$ cat config.mk
export PLATFORM = asap7
export DESIGN_NAME = mmio_io_responder_flat
export DESIGN_NICKNAME = d
export VERILOG_FILES = /design/src/rtl/mmio_io_responder_if.sv /design/src/rtl/mmio_io_responder.sv /design/src/flat_wrapper.sv
export SDC_FILE = /design/constraint.sdc
export NUM_CORES = 1
export LEC_CHECK = 0
export ABC_AREA = 1
export ABC_CLOCK_PERIOD_IN_PS = 560
export BUFFER_PORTS_ARGS = -buffer_cell BUFx2_ASAP7_75t_R
export CORE_MARGIN = 1
export CORE_UTILIZATION = 62
export CORNER = TC
export DETAILED_ROUTE_END_ITERATION = 6
export PLACE_DENSITY = 0.95
export SETUP_SLACK_MARGIN = 2.0
export SLEW_MARGIN = 20
export SYNTH_ARGS = -nofsm -noshare
export SYNTH_HDL_FRONTEND = slang
export SYNTH_SLANG_ARGS = --single-unit
$ cat constraint.sdc
# times in ps, capacitances in fF
create_clock -name clk -period 560 [get_ports clk]
set_input_delay 28 -clock clk [delete_from_list [all_inputs] [get_ports clk]]
set_output_delay 28 -clock clk [all_outputs]
set_load 1 [all_outputs]
$ cat src/rtl/mmio_io_responder_if.sv
// -----------------------------------------------------------------------------
// mmio_io_responder_if
// CPU data-bus bundle seen by the MMIO I/O responder.
//   addr   bus address, sampled every cycle
//   we     write strobe, qualified by addr
//   din    write data
//   rdata  registered read data returned by the responder
//   hit    registered; 1 when the previous-cycle addr fell in the I/O window
// Modports: master (CPU side) drives addr/we/din; slave (responder) drives
// rdata/hit.
// -----------------------------------------------------------------------------
interface mmio_io_responder_if #(
   parameter int ADDR_W = 16
);
   logic [ADDR_W-1:0] addr;
   logic              we;
   logic [7:0]        din;
   logic [7:0]        rdata;
   logic              hit;

   modport master (output addr, we, din, input rdata, hit);
   modport slave  (input addr, we, din, output rdata, hit);
endinterface

$ cat src/rtl/mmio_io_responder.sv
// -----------------------------------------------------------------------------
// mmio_io_responder
// Memory-mapped I/O responder on the CPU data bus. Decodes a 4-byte window at
// BASE_ADDR holding MASK (+0, RW), PEND (+1, R / write-1-to-clear), debounced
// switches (+2, R) and the LED register (+3, W). The 8 switches are
// synchronised, debounced as a whole vector, and every accepted change sets
// the matching PEND bits; irq = |(PEND & MASK).
//
// Ports:
//   clk    system clock
//   rst_n  synchronous reset, active-low
//   bus    slave side of mmio_io_responder_if (addr/we/din in, rdata/hit out)
//   SW     raw asynchronous switches
//   LEDR   LED register
//   irq    level interrupt request, active-high
//
// Build option: define MMIO_LED_READBACK_EN to make a read at +3 return the
// current LEDR; otherwise that read returns 0x00 (hit still asserted).
// -----------------------------------------------------------------------------
module mmio_io_responder #(
   parameter int ADDR_W          = 16,
   parameter int BASE_ADDR       = 996,
   parameter int DEBOUNCE_CYCLES = 50000
) (
   input  logic                   clk,
   input  logic                   rst_n,
   mmio_io_responder_if.slave     bus,
   input  logic [7:0]             SW,
   output logic [7:0]             LEDR,
   output logic                   irq
);

   localparam int             CW       = $clog2(DEBOUNCE_CYCLES + 1);
   localparam logic [CW-1:0]  CNT_LAST = CW'(DEBOUNCE_CYCLES - 1);

   // ---------------- address decode ----------------
   // Unsigned subtraction: addresses below the base wrap to large values,
   // so a single compare covers both window edges.
   logic [ADDR_W-1:0] offset;
   logic              in_window;
   logic [1:0]        reg_sel;
   logic              wr_mask, wr_pend, wr_led;

   assign offset    = bus.addr - ADDR_W'(BASE_ADDR);
   assign in_window = (offset < ADDR_W'(4));
   assign reg_sel   = offset[1:0];
   assign wr_mask   = bus.we && in_window && (reg_sel == 2'd0);
   assign wr_pend   = bus.we && in_window && (reg_sel == 2'd1);
   assign wr_led    = bus.we && in_window && (reg_sel == 2'd3);

   // ---------------- state ----------------
   logic [1:0][7:0]  sync_reg;
   logic [7:0]       cand_reg, cand_next;
   logic [7:0]       deb_reg,  deb_next;
   logic [CW-1:0]    cnt_reg,  cnt_next;
   logic [7:0]       pend_reg, pend_next;
   logic [7:0]       mask_reg;
   logic [7:0]       led_reg;
   logic [7:0]       rdata_reg, rdata_next;
   logic             hit_reg;
   logic             accept;
   logic [7:0]       event_bits;
   logic [7:0]       w1c_bits;
   logic [7:0]       sw_sync;

   assign sw_sync = sync_reg[1];

   // ---------------- debounce ----------------
   always_comb begin
      cand_next = cand_reg;
      deb_next  = deb_reg;
      cnt_next  = cnt_reg;
      accept    = 1'b0;
      if (sw_sync != cand_reg) begin
         // any bounce restarts the stability count
         cand_next = sw_sync;
         cnt_next  = '0;
      end else if (cand_reg != deb_reg) begin
         if (cnt_reg == CNT_LAST) begin
            deb_next = cand_reg;
            cnt_next = '0;
            accept   = 1'b1;
         end else begin
            cnt_next = cnt_reg + 1'b1;
         end
      end else begin
         cnt_next = '0;
      end
   end

   assign event_bits = accept  ? (cand_reg ^ deb_reg) : 8'h00;
   assign w1c_bits   = wr_pend ? bus.din              : 8'h00;

   // A debounce event setting a bit beats a same-cycle W1C of that bit.
   generate
      for (genvar gi = 0; gi < 8; gi++) begin : g_pend
         assign pend_next[gi] = event_bits[gi] | (pend_reg[gi] & ~w1c_bits[gi]);
      end
   endgenerate

   // ---------------- read mux (pre-write values) ----------------
   always_comb begin
      rdata_next = 8'h00;
      if (in_window) begin
         case (reg_sel)
            2'd0:    rdata_next = mask_reg;
            2'd1:    rdata_next = pend_reg;
            2'd2:    rdata_next = deb_reg;
`ifdef MMIO_LED_READBACK_EN
            default: rdata_next = led_reg;
`else
            default: rdata_next = 8'h00;
`endif
         endcase
      end
   end

   // ---------------- registers ----------------
   always_ff @(posedge clk) begin
      if (!rst_n) begin
         sync_reg  <= '0;
         cand_reg  <= 8'h00;
         deb_reg   <= 8'h00;
         cnt_reg   <= '0;
         pend_reg  <= 8'h00;
         mask_reg  <= 8'h00;
         led_reg   <= 8'h00;
         rdata_reg <= 8'h00;
         hit_reg   <= 1'b0;
      end else begin
         sync_reg  <= {sync_reg[0], SW};
         cand_reg  <= cand_next;
         deb_reg   <= deb_next;
         cnt_reg   <= cnt_next;
         pend_reg  <= pend_next;
         if (wr_mask) mask_reg <= bus.din;
         if (wr_led)  led_reg  <= bus.din;
         rdata_reg <= rdata_next;
         hit_reg   <= in_window;
      end
   end

   assign bus.rdata = rdata_reg;
   assign bus.hit   = hit_reg;
   assign LEDR      = led_reg;
   assign irq       = |(pend_reg & mask_reg);

endmodule

$ cat src/flat_wrapper.sv
// flat-port wrapper written by rule: the top's interface ports become plain ports
module mmio_io_responder_flat 
#(
   parameter int ADDR_W          = 16,
   parameter int BASE_ADDR       = 996,
   parameter int DEBOUNCE_CYCLES = 50000
)
  (clk, rst_n, SW, LEDR, irq, bus_addr, bus_we, bus_din, bus_rdata, bus_hit);
  mmio_io_responder_if #(.ADDR_W(ADDR_W)) bus_i ();
  input  logic clk;
  input  logic rst_n;
  input  logic [7:0] SW;
  output logic [7:0] LEDR;
  output logic irq;
  input wire logic [$bits(bus_i.addr)-1:0] bus_addr;
  input wire logic [$bits(bus_i.we)-1:0] bus_we;
  input wire logic [$bits(bus_i.din)-1:0] bus_din;
  output wire logic [$bits(bus_i.rdata)-1:0] bus_rdata;
  output wire logic [$bits(bus_i.hit)-1:0] bus_hit;
  assign bus_i.addr = bus_addr;
  assign bus_i.we = bus_we;
  assign bus_i.din = bus_din;
  assign bus_rdata = bus_i.rdata;
  assign bus_hit = bus_i.hit;
  mmio_io_responder #(.ADDR_W(ADDR_W), .BASE_ADDR(BASE_ADDR), .DEBOUNCE_CYCLES(DEBOUNCE_CYCLES)) u_core (.clk(clk), .rst_n(rst_n), .bus(bus_i), .SW(SW), .LEDR(LEDR), .irq(irq));
endmodule
$ cat asap7_excerpts/config.mk
# Some lines of asap7/config.mk
# The design's config.mk overrides what is set with ?=.
export DONT_USE_CELLS          = *x1p*_ASAP7* *xp*_ASAP7*
export DONT_USE_CELLS          += SDF* ICG*
export MIN_ROUTING_LAYER       ?= M2
export MIN_CLK_ROUTING_LAYER   ?= M4
export MAX_ROUTING_LAYER       ?= M7
$ cat asap7_excerpts/tech.lef
# Some lines of asap7/lef/asap7_tech_1x_201209.lef
LAYER M1
  TYPE ROUTING ;
  DIRECTION VERTICAL ;
  PITCH 0.036 ;
  WIDTH 0.018 ;
END M1
LAYER M2
  TYPE ROUTING ;
  DIRECTION HORIZONTAL ;
  WIDTH 0.018 ;
  PITCH 0.045 0.036 ;
END M2
LAYER M3
  TYPE ROUTING ;
  DIRECTION VERTICAL ;
  PITCH 0.036 ;
  WIDTH 0.018 ;
END M3
LAYER M4
  TYPE ROUTING ;
  DIRECTION HORIZONTAL ;
  PITCH 0.048 ;
  WIDTH 0.024 ;
END M4
LAYER M5
  TYPE ROUTING ;
  DIRECTION VERTICAL ;
  PITCH 0.048 ;
  WIDTH 0.024 ;
END M5
LAYER M6
  TYPE ROUTING ;
  DIRECTION HORIZONTAL ;
  PITCH 0.064 ;
  WIDTH 0.032 ;
END M6
LAYER M7
  TYPE ROUTING ;
  DIRECTION VERTICAL ;
  PITCH 0.064 ;
  WIDTH 0.032 ;
  TYPE ROUTING ;
  DIRECTION VERTICAL ;
END M7
# Some lines of asap7/lef/asap7sc7p5t_28_R_1x_220121a.lef
SITE asap7sc7p5t
  CLASS CORE ;
  SIZE 0.054 BY 0.270 ;
END asap7sc7p5t
$ cat asap7_excerpts/setRC.tcl
# Some lines of asap7/setRC.tcl
# kohm/um and fF/um, for estimates until the routed wires are extracted.
set_layer_rc -layer M2 -resistance 4.62311E-02 -capacitance 1.84542E-01
set_layer_rc -layer M3 -resistance 3.63251E-02 -capacitance 1.53955E-01
set_layer_rc -layer M4 -resistance 2.03083E-02 -capacitance 1.89434E-01
set_layer_rc -layer M5 -resistance 1.93005E-02 -capacitance 1.71593E-01
set_layer_rc -layer M6 -resistance 1.18619E-02 -capacitance 1.76146E-01
set_layer_rc -layer M7 -resistance 1.25311E-02 -capacitance 1.47030E-01
set_wire_rc -signal -resistance 3.23151E-02 -capacitance 1.73323E-01
set_wire_rc -clock -resistance 5.13971E-02 -capacitance 1.44549E-01
$ cat asap7_excerpts/cells.lib
/* An excerpt, not the whole library; the values are those that the flow read. It holds, for a
   selection of cell families, the type with the most total area after synthesis of run 1. It also
   covers part of the worst setup path after layout of run 1. Some of that path's arcs have their
   delay table, in full. The other tables are samples, cut to their first index points. Units and
   nominal conditions, the same in each file, are given once. Everything else is left out. */
/* asap7/lib/NLDM/asap7sc7p5t_AO_RVT_TT_nldm_211120.lib.gz */
library (asap7sc7p5t_AO_RVT_TT_nldm_211120) {
  delay_model : table_lookup;
  capacitive_load_unit (1,ff);
  leakage_power_unit : "1pW";
  time_unit : "1ps";
  voltage_unit : "1V";
  nom_temperature : 25;
  nom_voltage : 0.7;
  operating_conditions (PVT_0P7V_25C) {
    process : 1;
    temperature : 25;
    voltage : 0.7;
  }
  cell (AOI21x1_ASAP7_75t_R) {
    area : 0.11664;
    leakage_power () {
      value : 126.959;
    }
    pin (Y) {
      direction : output;
      function : "(!A1 * !B) + (!A2 * !B)";
      max_capacitance : 23.04;
    }
    pin (A1) {
      direction : input;
      capacitance : 1.11252;
      rise_capacitance : 1.09883;
      fall_capacitance : 1.11252;
    }
    pin (A2) {
      direction : input;
      capacitance : 0.963289;
      rise_capacitance : 0.963289;
      fall_capacitance : 0.962465;
    }
    pin (B) {
      direction : input;
      capacitance : 1.13437;
      rise_capacitance : 1.13437;
      fall_capacitance : 1.1324;
    }
  }
}
/* asap7/lib/NLDM/asap7sc7p5t_INVBUF_RVT_TT_nldm_220122.lib.gz */
library (asap7sc7p5t_INVBUF_RVT_TT_nldm_211120) {
  lu_table_template (delay_template_7x7_x1) {
    variable_1 : input_net_transition;
    variable_2 : total_output_net_capacitance;
  }
  cell (INVx1_ASAP7_75t_R) {
    area : 0.04374;
    leakage_power () {
      value : 51.1588;
    }
    pin (Y) {
      direction : output;
      function : "!A";
      max_capacitance : 46.08;
    }
    pin (A) {
      direction : input;
      capacitance : 0.619928;
      rise_capacitance : 0.619928;
      fall_capacitance : 0.619647;
    }
  }
  cell (INVx3_ASAP7_75t_R) {
    area : 0.0729;
    pin (Y) {
      direction : output;
      function : "!A";
      max_capacitance : 92.16;
      timing () {
        related_pin : "A";
        timing_sense : negative_unate;
        timing_type : combinational;
        cell_fall (delay_template_7x7_x1) {
          index_1 ("5, 10, 20, 40, 80, 160, 320");
          index_2 ("1.44, 2.88, 5.76, 11.52, 23.04, 46.08, 92.16");
          values ( \
            "5.02483, 6.60537, 9.76791, 16.0529, 28.5313, 53.49, 103.442", \
            "6.43062, 8.34563, 11.4836, 17.7814, 30.2874, 55.1746, 105.261", \
            "8.38607, 10.9878, 14.9703, 21.4408, 33.7908, 58.6813, 108.671", \
            "10.9016, 14.5221, 19.9901, 28.1584, 40.9919, 65.9456, 115.663", \
            "14.0775, 19.1248, 26.7309, 38.0251, 54.6368, 79.9239, 129.536", \
            "18.0532, 24.9279, 35.4328, 51.2369, 74.2073, 107.778, 158.647", \
            "22.4354, 31.8208, 46.311, 68.1924, 99.9926, 145.174, 213.178" \
          );
        }
      }
    }
    pin (A) {
      direction : input;
      capacitance : 1.76686;
      rise_capacitance : 1.76574;
      fall_capacitance : 1.76686;
    }
  }
}
/* asap7/lib/NLDM/asap7sc7p5t_OA_RVT_TT_nldm_211120.lib.gz */
library (asap7sc7p5t_OA_RVT_TT_nldm_211120) {
  lu_table_template (delay_template_7x7_x1) {
    variable_1 : input_net_transition;
    variable_2 : total_output_net_capacitance;
  }
  cell (OA21x2_ASAP7_75t_R) {
    area : 0.10206;
    leakage_power () {
      value : 177.822;
    }
    pin (Y) {
      direction : output;
      function : "(A1 * B) + (A2 * B)";
      max_capacitance : 92.16;
      timing () {
        related_pin : "A1";
        timing_sense : positive_unate;
        timing_type : combinational;
        cell_rise (delay_template_7x7_x1) {
          index_1 ("5, 10, 20, 40, 80, 160, 320");
          index_2 ("1.44, 2.88, 5.76, 11.52, 23.04, 46.08, 92.16");
          values ( \
            "21.0349, 24.7127, 31.0961, 42.888, 65.8592, 111.526, 202.702", \
            "22.5516, 26.2269, 32.6024, 44.4034, 67.3865, 113.053, 204.213", \
            "25.8528, 29.4723, 35.859, 47.6353, 70.6087, 116.278, 207.46", \
            "31.4207, 35.1185, 41.488, 53.3278, 76.3307, 122.024, 213.208", \
            "39.0918, 42.889, 49.3248, 61.2205, 84.3366, 130.022, 221.215", \
            "49.5126, 53.5061, 60.0619, 71.9549, 95.0135, 140.977, 232.102", \
            "62.9081, 67.4055, 74.4146, 86.3333, 109.276, 155.125, 246.276" \
          );
        }
      }
    }
    pin (A1) {
      direction : input;
      capacitance : 0.554684;
      rise_capacitance : 0.547145;
      fall_capacitance : 0.554684;
    }
    pin (A2) {
      direction : input;
      capacitance : 0.584891;
      rise_capacitance : 0.583924;
      fall_capacitance : 0.584891;
    }
    pin (B) {
      direction : input;
      capacitance : 0.572654;
      rise_capacitance : 0.572654;
      fall_capacitance : 0.565111;
    }
  }
}
/* asap7/lib/NLDM/asap7sc7p5t_SEQ_RVT_TT_nldm_220123.lib */
library (asap7sc7p5t_SEQ_RVT_TT_nldm_220123) {
  power_lut_template (passive_power_template_7x1) {
    variable_1 : input_transition_time;
  }
  cell (DFFHQNx1_ASAP7_75t_R) {
    area : 0.2916;
    leakage_power () {
      value : 229.737;
    }
    pin (QN) {
      direction : output;
      function : "IQN";
      max_capacitance : 46.08;
    }
    pin (CLK) {
      direction : input;
      capacitance : 0.474736;
      rise_capacitance : 0.474467;
      fall_capacitance : 0.474736;
      internal_power () {
        when : "(!D * !QN)";
        fall_power (passive_power_template_7x1) {
          index_1 ("5, 10, 20");
          values ( \
            "0.573837, 0.570405, 0.564506" \
          );
        }
      }
    }
    pin (D) {
      direction : input;
      capacitance : 0.558822;
      rise_capacitance : 0.558822;
      fall_capacitance : 0.555706;
    }
    ff (IQN,IQNN) {
      clocked_on : "CLK";
      next_state : "!D";
    }
  }
}
/* asap7/lib/NLDM/asap7sc7p5t_SIMPLE_RVT_TT_nldm_211120.lib.gz */
library (asap7sc7p5t_SIMPLE_RVT_TT_nldm_211120) {
  lu_table_template (delay_template_7x7_x1) {
    variable_1 : input_net_transition;
    variable_2 : total_output_net_capacitance;
  }
  cell (AND2x2_ASAP7_75t_R) {
    area : 0.08748;
    pin (Y) {
      direction : output;
      function : "(A * B)";
      max_capacitance : 92.16;
      timing () {
        related_pin : "A";
        timing_sense : positive_unate;
        timing_type : combinational;
        cell_rise (delay_template_7x7_x1) {
          index_1 ("5, 10, 20, 40, 80, 160, 320");
          index_2 ("1.44, 2.88, 5.76, 11.52, 23.04, 46.08, 92.16");
          values ( \
            "19.6216, 23.2398, 29.5261, 41.2692, 64.2117, 109.877, 201.055", \
            "20.8447, 24.452, 30.7625, 42.4974, 65.4453, 111.108, 202.296", \
            "23.1758, 26.7769, 33.0713, 44.8158, 67.7661, 113.436, 204.627", \
            "27.0086, 30.6699, 37.0588, 48.8393, 71.7961, 117.465, 208.665", \
            "32.5151, 36.3332, 42.7729, 54.6231, 77.6868, 123.309, 214.527", \
            "39.8193, 43.8073, 50.371, 62.3047, 85.3801, 131.204, 222.435", \
            "48.5292, 52.9211, 59.8554, 71.9447, 95.0165, 140.764, 232.079" \
          );
        }
      }
    }
    pin (A) {
      direction : input;
      capacitance : 0.483326;
      rise_capacitance : 0.483326;
      fall_capacitance : 0.470103;
    }
    pin (B) {
      direction : input;
      capacitance : 0.526322;
      rise_capacitance : 0.526025;
      fall_capacitance : 0.526322;
    }
  }
  cell (NOR2x1_ASAP7_75t_R) {
    area : 0.08748;
    leakage_power () {
      value : 82.0628;
    }
    pin (Y) {
      direction : output;
      function : "(!A * !B)";
      max_capacitance : 46.08;
    }
    pin (A) {
      direction : input;
      capacitance : 1.00136;
      rise_capacitance : 0.963743;
      fall_capacitance : 1.00136;
    }
    pin (B) {
      direction : input;
      capacitance : 1.01718;
      rise_capacitance : 1.01718;
      fall_capacitance : 1.01471;
    }
  }
}
**Word-level counts from Yosys, hierarchy flattened**

Index checks and enable logic that the tools add are counted.

- Memories kept: 0
- Logic and storage cells: 63
- RAM bits: 0
- Output and inout port bits: 18
- Memory bits (read-only): 0
- Bits in latches: 0
- Flip-flop bits (word level): 81

- $lt $le $gt $ge: 1
- Divide/modulo/power cells: 0
- Multipliers: 0
- Equality and inequality tests: 6
- Bitwise operators: 29
- Shift operators: 0
- Mux-type cells: 6
- Add/sub/neg operators: 2
- Reduce and logical (&&, ||, !) cells: 9

Operators by type and width:

| operator | count |
|---|---|
| case mux 8 bit (3 select lines) | 1 |
| adder 16 x 1 -> 16 bit, second input constant | 1 |
| == test 16 bit, second input constant | 1 |
| < comparator 16 x 3 -> 1 bit, second input constant | 1 |
| two-way mux 8 bit | 2 |
| inequality test 8 bit | 2 |
| subtractor 16 x 10 -> 16 bit, second input constant | 1 |
| NOT 1 bit | 11 |
| bitwise AND 1 bit | 8 |
| bitwise AND 8 bit | 1 |
| bitwise OR 1 bit | 8 |
| OR reduction 8 bit | 1 |
| XOR 8 bit | 1 |
| == test 2 bit, second input constant | 2 |
| logical AND 1 bit | 4 |
| OR reduction 4 bit | 1 |
| two-way mux 1 bit | 3 |
| AND reduction 3 bit | 1 |
| == test 2 x 1 -> 1 bit, second input constant | 1 |
| zero test 2 bit | 1 |
| AND reduction 2 bit | 1 |

**Longest topological paths before layout**

Gate-level depths: netlist of run 1.

- Depth after elaboration: 8
- Mapped depth: 9
- Depth with buffers taken out: 9

**Worst setup path before layout of run 1**

OpenSTA, ideal clock, no wires.

- Path type: register -> register
- Start: register u_core.cnt_reg[0]
- End: register u_core.cnt_reg[12]
- Setup slack: 287.2 ps
- Buffers on the path: 0
- Stages on the path, launching flop included: 9
- Data required time: 539.7 ps
- Arrival: 252.5 ps
- Path through: DFFHQNx1 NOR2x2 NAND3x2 NOR3x2 NAND3x2 NOR3x1 INVx1 OR3x1 AND3x1

- Longest elaborated chain between the ends: 2
- Elaborated cells between the ends (all ways): 3
- Those cells by class: add/sub: 1; eq/ne: 1; reduce/logical: 1

RTL lines:

| element | RTL line | RTL |
|---|---|---|
| start, declared | mmio_io_responder.sv:55 | `logic [CW-1:0] cnt_reg, cnt_next;` |
| start signal, assigned | mmio_io_responder.sv:134 | `cnt_reg <= cnt_next;` |
| branches (longest 2 deep; another with adder 16 x 1 -> 16 bit) | - |  |

Parallel ways; which one is timed is not known.
A chain may end at the register's enable or synchronous reset.

**Worst setup path after layout of run 1**

- Start: register u_core.cand_reg[4]
- End: register u_core.deb_reg[3]

- Longest elaborated chain between the ends: 3
- Elaborated cells between the ends (all ways): 4
- Those cells by class: eq/ne: 2; bitwise: 1; reduce/logical: 1

RTL lines:

| element | RTL line | RTL |
|---|---|---|
| start, declared | mmio_io_responder.sv:53 | `logic [7:0] cand_reg, cand_next;` |
| start signal, assigned | mmio_io_responder.sv:132 | `cand_reg <= cand_next;` |
| inequality test 8 bit | mmio_io_responder.sv:74 | `if (sw_sync != cand_reg) begin` |
| NOT 1 bit (no source line) | - |  |
| AND reduction 3 bit (no source line) (*) | - |  |
| end signal, assigned | mmio_io_responder.sv:133 | `deb_reg <= deb_next;` |
| end, declared | mmio_io_responder.sv:54 | `logic [7:0] deb_reg, deb_next;` |

Mark *: on every way between the ends. The rest lies on a longest branch, timed or not.

**Cells and area after synthesis of run 1, for the excerpt's cell types**

Instances and area:

| cell type | count | area (µm²) |
|---|---|---|
| DFFHQNx1 | 81 | 23.620 |
| NOR2x1 | 44 | 3.849 |
| AOI21x1 | 27 | 3.149 |
| INVx1 | 45 | 1.968 |
| OA21x2 | 17 | 1.735 |
| AND2x2 | 12 | 1.050 |
| INVx3 | 1 | 0.073 |
| types not in the excerpt (28) | 141 | 17.321 |
| total | 368 | 52.765 |

**Worst setup path after layout of run 1, arc by arc**

With extracted wires. A load is pins plus wire; the timer also models wire resistance, so a delay can differ from the table's value at that load.

- Path type: register -> register
- Clock arrival at the launching flip-flop: 62.7 ps

Arcs:

| cell type | arc | transitions | input wire delay (ps) | input slew (ps) | load (fF) | cell delay (ps) | output arrival (ps) |
|---|---|---|---|---|---|---|---|
| DFFHQNx1 | CLK->QN | rise->rise | 0.0 | 35.0 | 3.93 | 73.4 | 136.1 |
| XNOR2x1 | B->Y | rise->rise | 0.3 | 47.2 | 0.88 | 28.1 | 164.4 |
| AND4x1 | A->Y | rise->rise | 0.1 | 21.8 | 0.62 | 30.0 | 194.6 |
| AND2x2 | A->Y | rise->rise | 0.0 | 13.5 | 0.69 | 19.8 | 214.4 |
| OA21x2 | B->Y | rise->rise | 0.1 | 8.5 | 4.94 | 30.7 | 245.2 |
| AND2x4 | B->Y | rise->rise | 0.1 | 27.8 | 19.90 | 42.1 | 287.4 |
| INVx3 | A->Y | rise->fall | 1.9 | 52.4 | 9.23 | 27.0 | 316.3 |
| NOR2x1 | B->Y | fall->rise | 1.0 | 35.0 | 0.70 | 14.7 | 332.0 |
| OA21x2 | A1->Y | rise->rise | 0.1 | 17.2 | 0.78 | 23.3 | 355.3 |

- Arrival: 355.4 ps
- Data required time: 611.1 ps
- Setup slack: 255.8 ps

==> results.cfg, run 1 <==
[power_and_ir_drop]
p_int_uw = 222
ir_worst_vdd_v = 0.00129
p_per_area_nw_per_um2 = 4740
p_comb_share_pct = 7.4
leakage_nw = 51.9
switching_share_pct = 23.2
p_sw_uw = 67.1
sequentialPowerShare_pct = 60.0
clkPwrFrac_pct = 32.6

[worst_setup_path]
end_kind = register
endpoint = u_core.deb_reg[3]
rr_endpoint = u_core.deb_reg[3]
critical_path.max_fanout = 17
rr_worst_depth = 8
critPathRequiredTime_ps = 611
r2r-start = u_core.cand_reg[4]
r2r_slack_ps = 256
cp.arrival_ps = 355
worst_setup_path_start_kind = register
path_class = reg -> reg
worstSetupStartpoint = u_core.cand_reg[4]

[timing]
final-setup-viol-count = 0
min_period_over_period_pct = 54.3
rsz0062_at_grt = false
hold_violations = 0
tightest_slew_ps = 133
holdWs_ps = 3.79
final.setup.tns_ps = 0
timing.fmax_mhz = 3290
fin_ws_ps = 256
max-slew-margin-rel_pct = 58.4
finalMaxSlewViolations = 0
fin_crit_ps = 304
skew_ps = 7.03

[synthesis]
synth_top_area_share_pct = 44.8
synth_seq_area_share_pct = 44.8
yosysMostFrequentCell = DFFHQNx1
ys_seq_elements = 81
synth_commonest_cells = 81 x DFFHQNx1, 45 x INVx1, 44 x NOR2x1
synth.area.top_cells = DFFHQNx1 45%, NOR2x1 7.3%, AOI21x1 6.0%
synth.avg_cell_area_um2 = 0.143
yosysTopAreaCell = DFFHQNx1
synth-main-ff-cell = DFFHQNx1
netlist_instances = 368
async_reset_ff_share_pct = 0
synth_nets = 403
yosysWarnings = 1
yosysUniqueCellTypes = 35
netlist_area_um2 = 52.8

[cells_and_area]
area_growth_syn_to_layout_pct = 15.5
finish.utilization_pct = 74.5
fin_nets = 484
largest_reg_flops = 16
final_layout_size_suffix_gt1_share_pct = 35.5
antenna_cells = 0
nFillCells = 364

[routing]
drt_iter0_markers = 54
wl_per_cell_um = 1.66
route.detailed.drc = 0
m3WireLength_um = 449
drt-total-wl_um = 864
vias_per_cell = 6.38
via_count = 3312
routed.top_layer = M5
ant_nets = 0
dr.pass1.iters = 4
dr_wl_m4_um = 72
wl_m2_um = 302

[floorplan]
rows = 33
io_pins = 53
start_util_pct = 64.5
coreArea_um2 = 81.8
dieArea_um2 = 126
die_h_um = 11.2
die_w_um = 11.2

[place]
place_worst_setup_slack_ps = 261
io_buffer_count = 52
dp_hpwl_um = 646
place_congestion = 0.597

[cts]
numCtsBuffers = 9
clkLatencyLatePin_ps = 65
cts-resized-gates = 0
path_clk_slew_ps = 38
htreeDepth = 3
clockBufferDepth = 2
cts_sinks = 81
cts_tree = built
clock-root-buffer = BUFx2

[flow_run]
cap_violations = 0

[grt]
grt_start_max_net_pins = 31
grt_pass1_vias = 3257
grtUsageTotal_pct = 8.68
grt_pass1_wl_um = 1410
overflow = 0

[hold_path]
hold_start = bus_din[1]
min_path_type = in -> reg
whs_path_depth = 4

[status]
status = complete, no violations
## worst max-delay path, cell delays in order (launching register included)
cell and delay, ps:
DFFHQNx1 73, XNOR2x1 28, AND4x1 30, AND2x2 20, OA21x2 31, AND2x4 42, INVx3 27, NOR2x1 15
OA21x2 23
## worst min path at each step
| stage | endpoint |
|---|---|
| final | u_core.LEDR[1] |
| after global routing | u_core.pend_reg[1] |
| after CTS | u_core.pend_reg[2] |
| after detailed placement | u_core.sw_sync[7] |
| after global placement | u_core.sw_sync[0] |
| after floorplan | u_core.sync_reg[0] |
## per-stage QoR
stage               instance area (µm²)  total power [mW]  instances
floorplan                          52.8             0.194        368
global placement                   57.3             0.198        474
detailed placement                 57.3             0.199        474
CTS                                60.6             0.289        514
global route                       60.9             0.295        519
finish                             60.9             0.289        519
## cell type report
type                            instances  area (µm²)  area share, %
Timing Repair Buffer                   83        6.07           9.95
Sequential cell                        81        23.6           38.8
Inverter                               47        2.10           3.45
Multi-Input combinational cell        227        25.8           42.3
Clock buffer                           14        1.37           2.25
Tap cell                               66        1.92           3.16
Clock inverter                          1      0.0729          0.120
## timing repair
item,4_1_cts,5_1_grt
setup endpoints to repair,0,0
hold buffers,25,5
setup buffers,0,0
hold endpoints to repair,32,7
## power by group through the flow
stage | Combinational, mW | Sequential, mW | Clock [mW]
global route | 0.0223 | 0.173 | 0.0995
detailed placement | 0.0177 | 0.181 | 0
finish | 0.0214 | 0.173 | 0.0942
global placement | 0.0174 | 0.181 | 0
CTS | 0.0207 | 0.173 | 0.0949
floorplan | 0.0127 | 0.181 | 0
## cell families (layout without fill, tap and decap cells)
| kind of cell | count (synthesis) | after routing | share of synthesized area, % |
|---|---|---|---|
| buffers and inverters | 60 | 145 | 6.38 |
| DFF | 81 | 81 | 44.8 |
| and+or+nand+nor | 124 | 124 | 24.2 |
| xor gates and xnor gates | 19 | 19 | 6.00 |
| AOI/OAI and AO/OA | 84 | 84 | 18.7 |
## cells in the final DEF (no fill, tap or decap), types with 4 or more instances in the layout
cell type / netlist / routed
INVx1: 45 / 45
OR3x1: 9 / 9
BUFx2: 9 / 92
XNOR2x1: 8 / 8
AOI211x1: 6 / 6
OAI21x1: 13 / 13
NOR2x1: 44 / 44
NAND2x1: 19 / 19
AO21x1: 11 / 11
OA21x2: 17 / 17
XOR2x2: 10 / 10
AND3x1: 17 / 17
OA22x2: 7 / 7
AOI21x1: 27 / 27
AND2x2: 12 / 12
DFFHQNx1: 81 / 81
AND4x1: 4 / 4
NOR2x2: 4 / 4
## per-layer routing
layer / vias to the layer above / GRT usage, %
M1: 1344 / -
M2: 1729 / 17.7
M3: 192 / 18.7
M4: 47 / 2.23
M5: 0 / 3.49
M6: 0 / 0
M7: - / 0
No activity file was read; power rests on OpenSTA's default activity.
==> run 2, diff against run 1 <==
--- a/config.mk
+++ b/config.mk
@@ -5,14 +5,14 @@
 export SDC_FILE = /design/constraint.sdc
 export NUM_CORES = 1
 export LEC_CHECK = 0
-export ABC_AREA = 1
-export ABC_CLOCK_PERIOD_IN_PS = 560
+export ABC_AREA = 0
+export ABC_CLOCK_PERIOD_IN_PS = 320
 export BUFFER_PORTS_ARGS = -buffer_cell BUFx2_ASAP7_75t_R
 export CORE_MARGIN = 1
-export CORE_UTILIZATION = 62
+export CORE_UTILIZATION = 58
 export CORNER = TC
 export DETAILED_ROUTE_END_ITERATION = 6
-export PLACE_DENSITY = 0.95
+export PLACE_DENSITY = 0.93
 export SETUP_SLACK_MARGIN = 2.0
 export SLEW_MARGIN = 20
 export SYNTH_ARGS = -nofsm -noshare
==> constraint.sdc (replaced) <==
# times in ps, capacitances in fF
create_clock -name clk -period 320 [get_ports clk]
set_input_delay 16 -clock clk [delete_from_list [all_inputs] [get_ports clk]]
set_output_delay 16 -clock clk [all_outputs]
set_load 1 [all_outputs]
==> run 2 against run 1 <==
  * Synthesized cell count fell by 2.7%
  * Die area grew 2.3%
  * Power is 110% higher
  * Critical path type unchanged
  * Largest cell class unchanged
  * Highest routed layer unchanged
==> results.cfg, run 2 <==
[synthesis]
yosysUniqueCellTypes = 27
ys_seq_elements = 81
synth_nets = 393
yosysMostFrequentCell = DFFHQNx1
synth_seq_area_share_pct = 46.6
yosysWarnings = 1
synth_commonest_cells = 81 x DFFHQNx1, 42 x INVx1, 34 x AND2x2
netlist_instances = 358
netlist_area_um2 = 50.7
async_reset_ff_share_pct = 0
synth_top_area_share_pct = 46.6
synth.avg_cell_area_um2 = 0.142
synth-main-ff-cell = DFFHQNx1
yosysTopAreaCell = DFFHQNx1
synth.area.top_cells = DFFHQNx1 47%, AND2x2 5.9%, NAND2x1 5.3%

[place]
place_congestion = 0.564
place_worst_setup_slack_ps = 25.7
dp_hpwl_um = 584
io_buffer_count = 52
place_inst = 467

[grt]
grt_start_max_net_pins = 43
grt_pass1_vias = 3350
overflow = 0
grtUsageTotal_pct = 8.89
grt_pass1_wl_um = 1460

[worst_setup_path]
rr_endpoint = u_core.cnt_reg[15]
worst_setup_path_start_kind = register
r2r_slack_ps = 16
path_class = reg -> reg
critPathRequiredTime_ps = 378
end_kind = register
cp.arrival_ps = 362
rr_worst_depth = 5
r2r-start = u_core.cnt_reg[2]
critical_path.max_fanout = 5

[routing]
drt_iter0_markers = 97
via_count = 3389
wl_per_cell_um = 1.67
dr.pass1.iters = 4
drt-total-wl_um = 876
route.detailed.drc = 0
ant_nets = 0
vias_per_cell = 6.48

[timing]
rsz0062_at_grt = false
hold_violations = 0
skew_ps = 7.52
final.setup.tns_ps = 0
final-setup-viol-count = 0
fin_ws_ps = 16.1
finalMaxSlewViolations = 0
fin_crit_ps = 304
timing.fmax_mhz = 3290
max-slew-margin-rel_pct = 57.1
holdWs_ps = 4.36
tightest_slew_ps = 137
min_period_over_period_pct = 95.0

[hold_path]
hold_start = bus_addr[1]
whs_endpoint = u_core.bus.rdata[4]
min_path_type = in -> reg
whs_path_depth = 4

[cells_and_area]
layout_common_cells = 101 x BUFx2, 81 x DFFHQNx1, 42 x INVx1, 34 x AND2x2, 31 x NAND2x1
final_layout_size_suffix_gt1_share_pct = 44.2
area_growth_syn_to_layout_pct = 20.9
largest_reg_flops = 16
final_common_cell = BUFx2
antenna_cells = 0
instances_no_fill = 523
fin_nets = 485

[power_and_ir_drop]
power.total_uw = 598
ir_worst_vdd_v = 0.00324
p_per_area_nw_per_um2 = 9750
leakage_nw = 54.9

[cts]
htreeDepth = 3
clock-root-buffer = BUFx2
ctsHoldBuffers = 40
path_clk_slew_ps = 47
cts-resized-gates = 0
cts_sinks = 81
clkLatencyLatePin_ps = 70
cts_setup_buffers = 0
numCtsBuffers = 9
clockBufferDepth = 2
cts_tree = built

[floorplan]
io_pins = 53
start_util_pct = 59.5
die_w_um = 11.4
coreArea_um2 = 85.3
die_h_um = 11.4
dieArea_um2 = 129
rows = 34

[flow_run]
cap_violations = 0

[status]
status = complete, no violations
[run 2: cell types whose count changed in the layout (fill, tap and decap cells not counted), moves of 9 or more]
cell	delta
OA211x2	+18
NAND2x1	+12
OA21x2	-17
AND2x2	+22
BUFx2	+9
OAI21x1	-11
OR5x1	+12
NOR2x1	-25
AOI21x1	-27
OAI22x1	+9
[run 2: metal layers]
metal / vias up / GRT usage (%) / part of all wire [%] / wire length [µm]
M1: 1404 / - / - / -
M6: 0 / 0 / 0 / 0
M2: 1780 / 18.3 / 36 / 318
M5: 0 / 3.10 / 2.5 / 22
M3: 176 / 19.2 / 51 / 448
M7: - / 0 / 0 / 0
M4: 29 / 2.57 / 9.9 / 87
[run 2: cells by family (layout without fill, tap and decap cells)]
logic type	after synthesis	after routing	share of synthesized area [%]
buffers and inverters	60	157	6.73
AOI/OAI and AO/OA	56	56	14.3
DFF	81	81	46.6
xor gates and xnor gates	19	19	6.01
and+or+nand+nor	142	142	26.4
[run 2: cell type report]
type | instances | area [µm²]
fill | 386 | 24.0
timing repair buffer | 99 | 7.32
inverter | 42 | 1.84
clock buffer | 12 | 1.97
clock inverter | 4 | 0.889
tap | 68 | 1.98
sequential | 81 | 23.6
multi-input combinational | 217 | 23.7
[run 2: worst max path at each step]
stage,startpoint,endpoint
after floorplan,u_core.cnt_reg[0],u_core.cnt_reg[15]
after global placement,u_core.cnt_reg[2],u_core.cnt_reg[15]
after detailed placement,u_core.cnt_reg[2],u_core.cnt_reg[15]
after CTS,u_core.cnt_reg[2],u_core.cnt_reg[15]
after global routing,u_core.cnt_reg[2],u_core.cnt_reg[15]
final,u_core.cnt_reg[2],u_core.cnt_reg[15]
[run 2: critical path, cell delays in order, from the launching register on]
cell and delay (ps):
DFFHQNx1 70, OR5x1 64, OR3x1 47, OR5x1 56, XOR2x2 38, AND2x4 18
[run 2: power by group]
part	total, mW	internal, mW	switching (mW)
Sequential	0.302	0.300	0.00273
Combinational	0.0440	0.0242	0.0197
Clock	0.251	0.131	0.120
Total	0.598	0.455	0.143
[run 2: metrics by stage]
step	area (µm²)	util, %
after global routing	61.3	71.9
final	61.3	71.9
after detailed placement	55.5	65.1
after global placement	55.5	65.1
after floorplan	50.7	-
after CTS	61.3	71.9
==> run 3, diff against run 2 <==
--- a/config.mk
+++ b/config.mk
@@ -8,6 +8,7 @@
 export ABC_AREA = 0
 export ABC_CLOCK_PERIOD_IN_PS = 320
 export BUFFER_PORTS_ARGS = -buffer_cell BUFx2_ASAP7_75t_R
+export CORE_ASPECT_RATIO = 1.25
 export CORE_MARGIN = 1
 export CORE_UTILIZATION = 58
 export CORNER = TC
==> run 3 against run 2 <==
  * Hold slack gained 6.6 ps
  * Clock skew shrank 0.86 ps
  * Sequential power is essentially flat
  * Critical path depth is the same
  * Setup slack gained 4.7 ps
  * Global-route usage shrank 0.60 points
  * Via count grew 0.62%
  * Sequential share of layout area grew 0.44 points
  * Critical endpoint unchanged
==> results.cfg, run 3 (synthesized netlist as in run 2, its figures left out) <==
[timing]
tightest_slew_ps = 134
min_period_over_period_pct = 93.5
hold_violations = 0
skew_ps = 6.66
max-slew-margin-rel_pct = 58.1
final-setup-viol-count = 0
timing.fmax_mhz = 3340
fin_crit_ps = 299
finalMaxSlewViolations = 0
rsz0062_at_grt = false
final.setup.tns_ps = 0

[cts]
cts_setup_buffers = 0
htreeDepth = 3
clkLatencyLatePin_ps = 67
ctsHoldBuffers = 41
cts-resized-gates = 0
clockBufferDepth = 2
numCtsBuffers = 9
cts_tree = built
clock-root-buffer = BUFx2
path_clk_slew_ps = 41
cts_sinks = 81

[grt]
gr-usage-m2_pct = 14.8
use_m3_pct = 18.4
grt_pass1_vias = 3246
grt_pass1_wl_um = 1370
grt_start_max_net_pins = 33
grt_busiest_layer = M3
m4_usage_pct = 3.20
grtUsageTotal_pct = 8.29
overflow = 0

[cells_and_area]
largest_reg_flops = 16
antenna_cells = 0
final_layout_size_suffix_gt1_share_pct = 44.4
fin_nets = 487
stdcell_area_um2 = 60.6
final_common_cell = BUFx2
finish.utilization_pct = 71.0
area_growth_syn_to_layout_pct = 19.5
layout_common_cells = 104 x BUFx2, 81 x DFFHQNx1, 42 x INVx1, 34 x AND2x2, 31 x NAND2x1

[power_and_ir_drop]
sequentialPowerShare_pct = 56.1
leakage_nw = 53.8
ir_worst_vdd_v = 0.00306
p_comb_share_pct = 8.2
p_sw_uw = 125
p_per_area_nw_per_um2 = 8890
p_int_uw = 414
switching_share_pct = 23.1
clkPwrFrac_pct = 35.6

[status]
status = complete, no violations

[routing]
via_count = 3410
route.detailed.drc = 0
ant_nets = 0
drt-total-wl_um = 838
vias_per_cell = 6.40
wl_per_cell_um = 1.57
drt_iter0_markers = 90
dr.pass1.iters = 4

[worst_setup_path]
critPathMaxStageDelay_ps = 67
worst_setup_path_start_kind = register
path_class = reg -> reg
cpLargestDelayFamily = simple AND/OR/NAND/NOR gates
crit_chain = OR5x1 > OR3x1 > OR5x1 > XOR2x2 > AND2x4
crit_top_cell = OR5x1
end_kind = register
r2r_slack_ps = 21
rr_worst_depth = 5
cp_num_cells = 5
critical_path.max_fanout = 5
cp.arrival_ps = 355
path_buf_inv = 0
cpMaxStageDelayCell = DFFHQNx1
critPathRequiredTime_ps = 376

[floorplan]
die_w_um = 10.4
rows = 38
dieArea_um2 = 129
io_pins = 53
start_util_pct = 59.5
die_h_um = 12.5
coreArea_um2 = 85.3

[hold_path]
whs_path_depth = 4
min_path_type = in -> reg

[flow_run]
cap_violations = 0

[place]
io_buffer_count = 52
dp_hpwl_um = 593
place_congestion = 0.574
dpl_cell_area_um2 = 55.8
run 3: cell types whose count changed in the layout (fill, tap and decap cells not counted), sizes merged:
cell     delta
BUF         +4
CKINVDC     -2
run 3: metrics by stage:
| step | total power [mW] | worst slack (ps) | hold WS [ps] | cells |
|---|---|---|---|---|
| after floorplan | 0.343 | 31.0 | 22.0 | 358 |
| after global placement | 0.351 | 30.2 | 38.7 | 475 |
| after detailed placement | 0.352 | 26.0 | 38.7 | 475 |
| after CTS | 0.540 | 20.4 | 0.0155 | 532 |
| after global routing | 0.552 | 13.2 | 3.18 | 533 |
| final | 0.539 | 20.8 | 10.9 | 533 |
run 3: final timing paths:
check	startpoint	to
max	u_core.cnt_reg[2]	u_core.cnt_reg[15]
min	bus_din[7]	u_core.mask_reg[7]
max reg2reg	u_core.cnt_reg[2]	u_core.cnt_reg[15]
min reg2reg	u_core.sync_reg[2]	u_core.sw_sync[2]
run 3: power by group through the flow:
stage / registers (mW) / clock network (mW) / logic (mW)
6_report: 0.302 / 0.192 / 0.0443
5_1_grt: 0.303 / 0.203 / 0.0461
3_3_place_gp: 0.316 / 0 / 0.0349
3_5_place_dp: 0.316 / 0 / 0.0354
2_1_floorplan: 0.316 / 0 / 0.0271
4_1_cts: 0.303 / 0.193 / 0.0438
run 3: cell type report:
| type | instances | area, µm² |
|---|---|---|
| fillers | 419 | 24.7 |
| repair buffers | 101 | 7.46 |
| well taps | 76 | 2.22 |
| clock buffers | 14 | 1.60 |
| flip-flops and latches | 81 | 23.6 |
| clock inverters | 2 | 0.175 |
| multi-input cells | 217 | 23.7 |
| inverters | 42 | 1.84 |
run 3: worst register-to-register path, delay by kind of cell, from the launching register on:
family | cells | stage delay, ps
DFF | 1 | 67
xor gates and xnor gates | 1 | 38
and+or+nand+nor | 4 | 184
run 3: routing by layer:
metal / wire length [µm] / share of wire (%) / vias up
M7: 0 / 0 / -
M6: 0 / 0 / 0
M5: 39 / 4.7 / 0
M4: 59 / 7.0 / 34
M3: 449 / 54 / 176
M2: 291 / 35 / 1792
M1: - / - / 1408
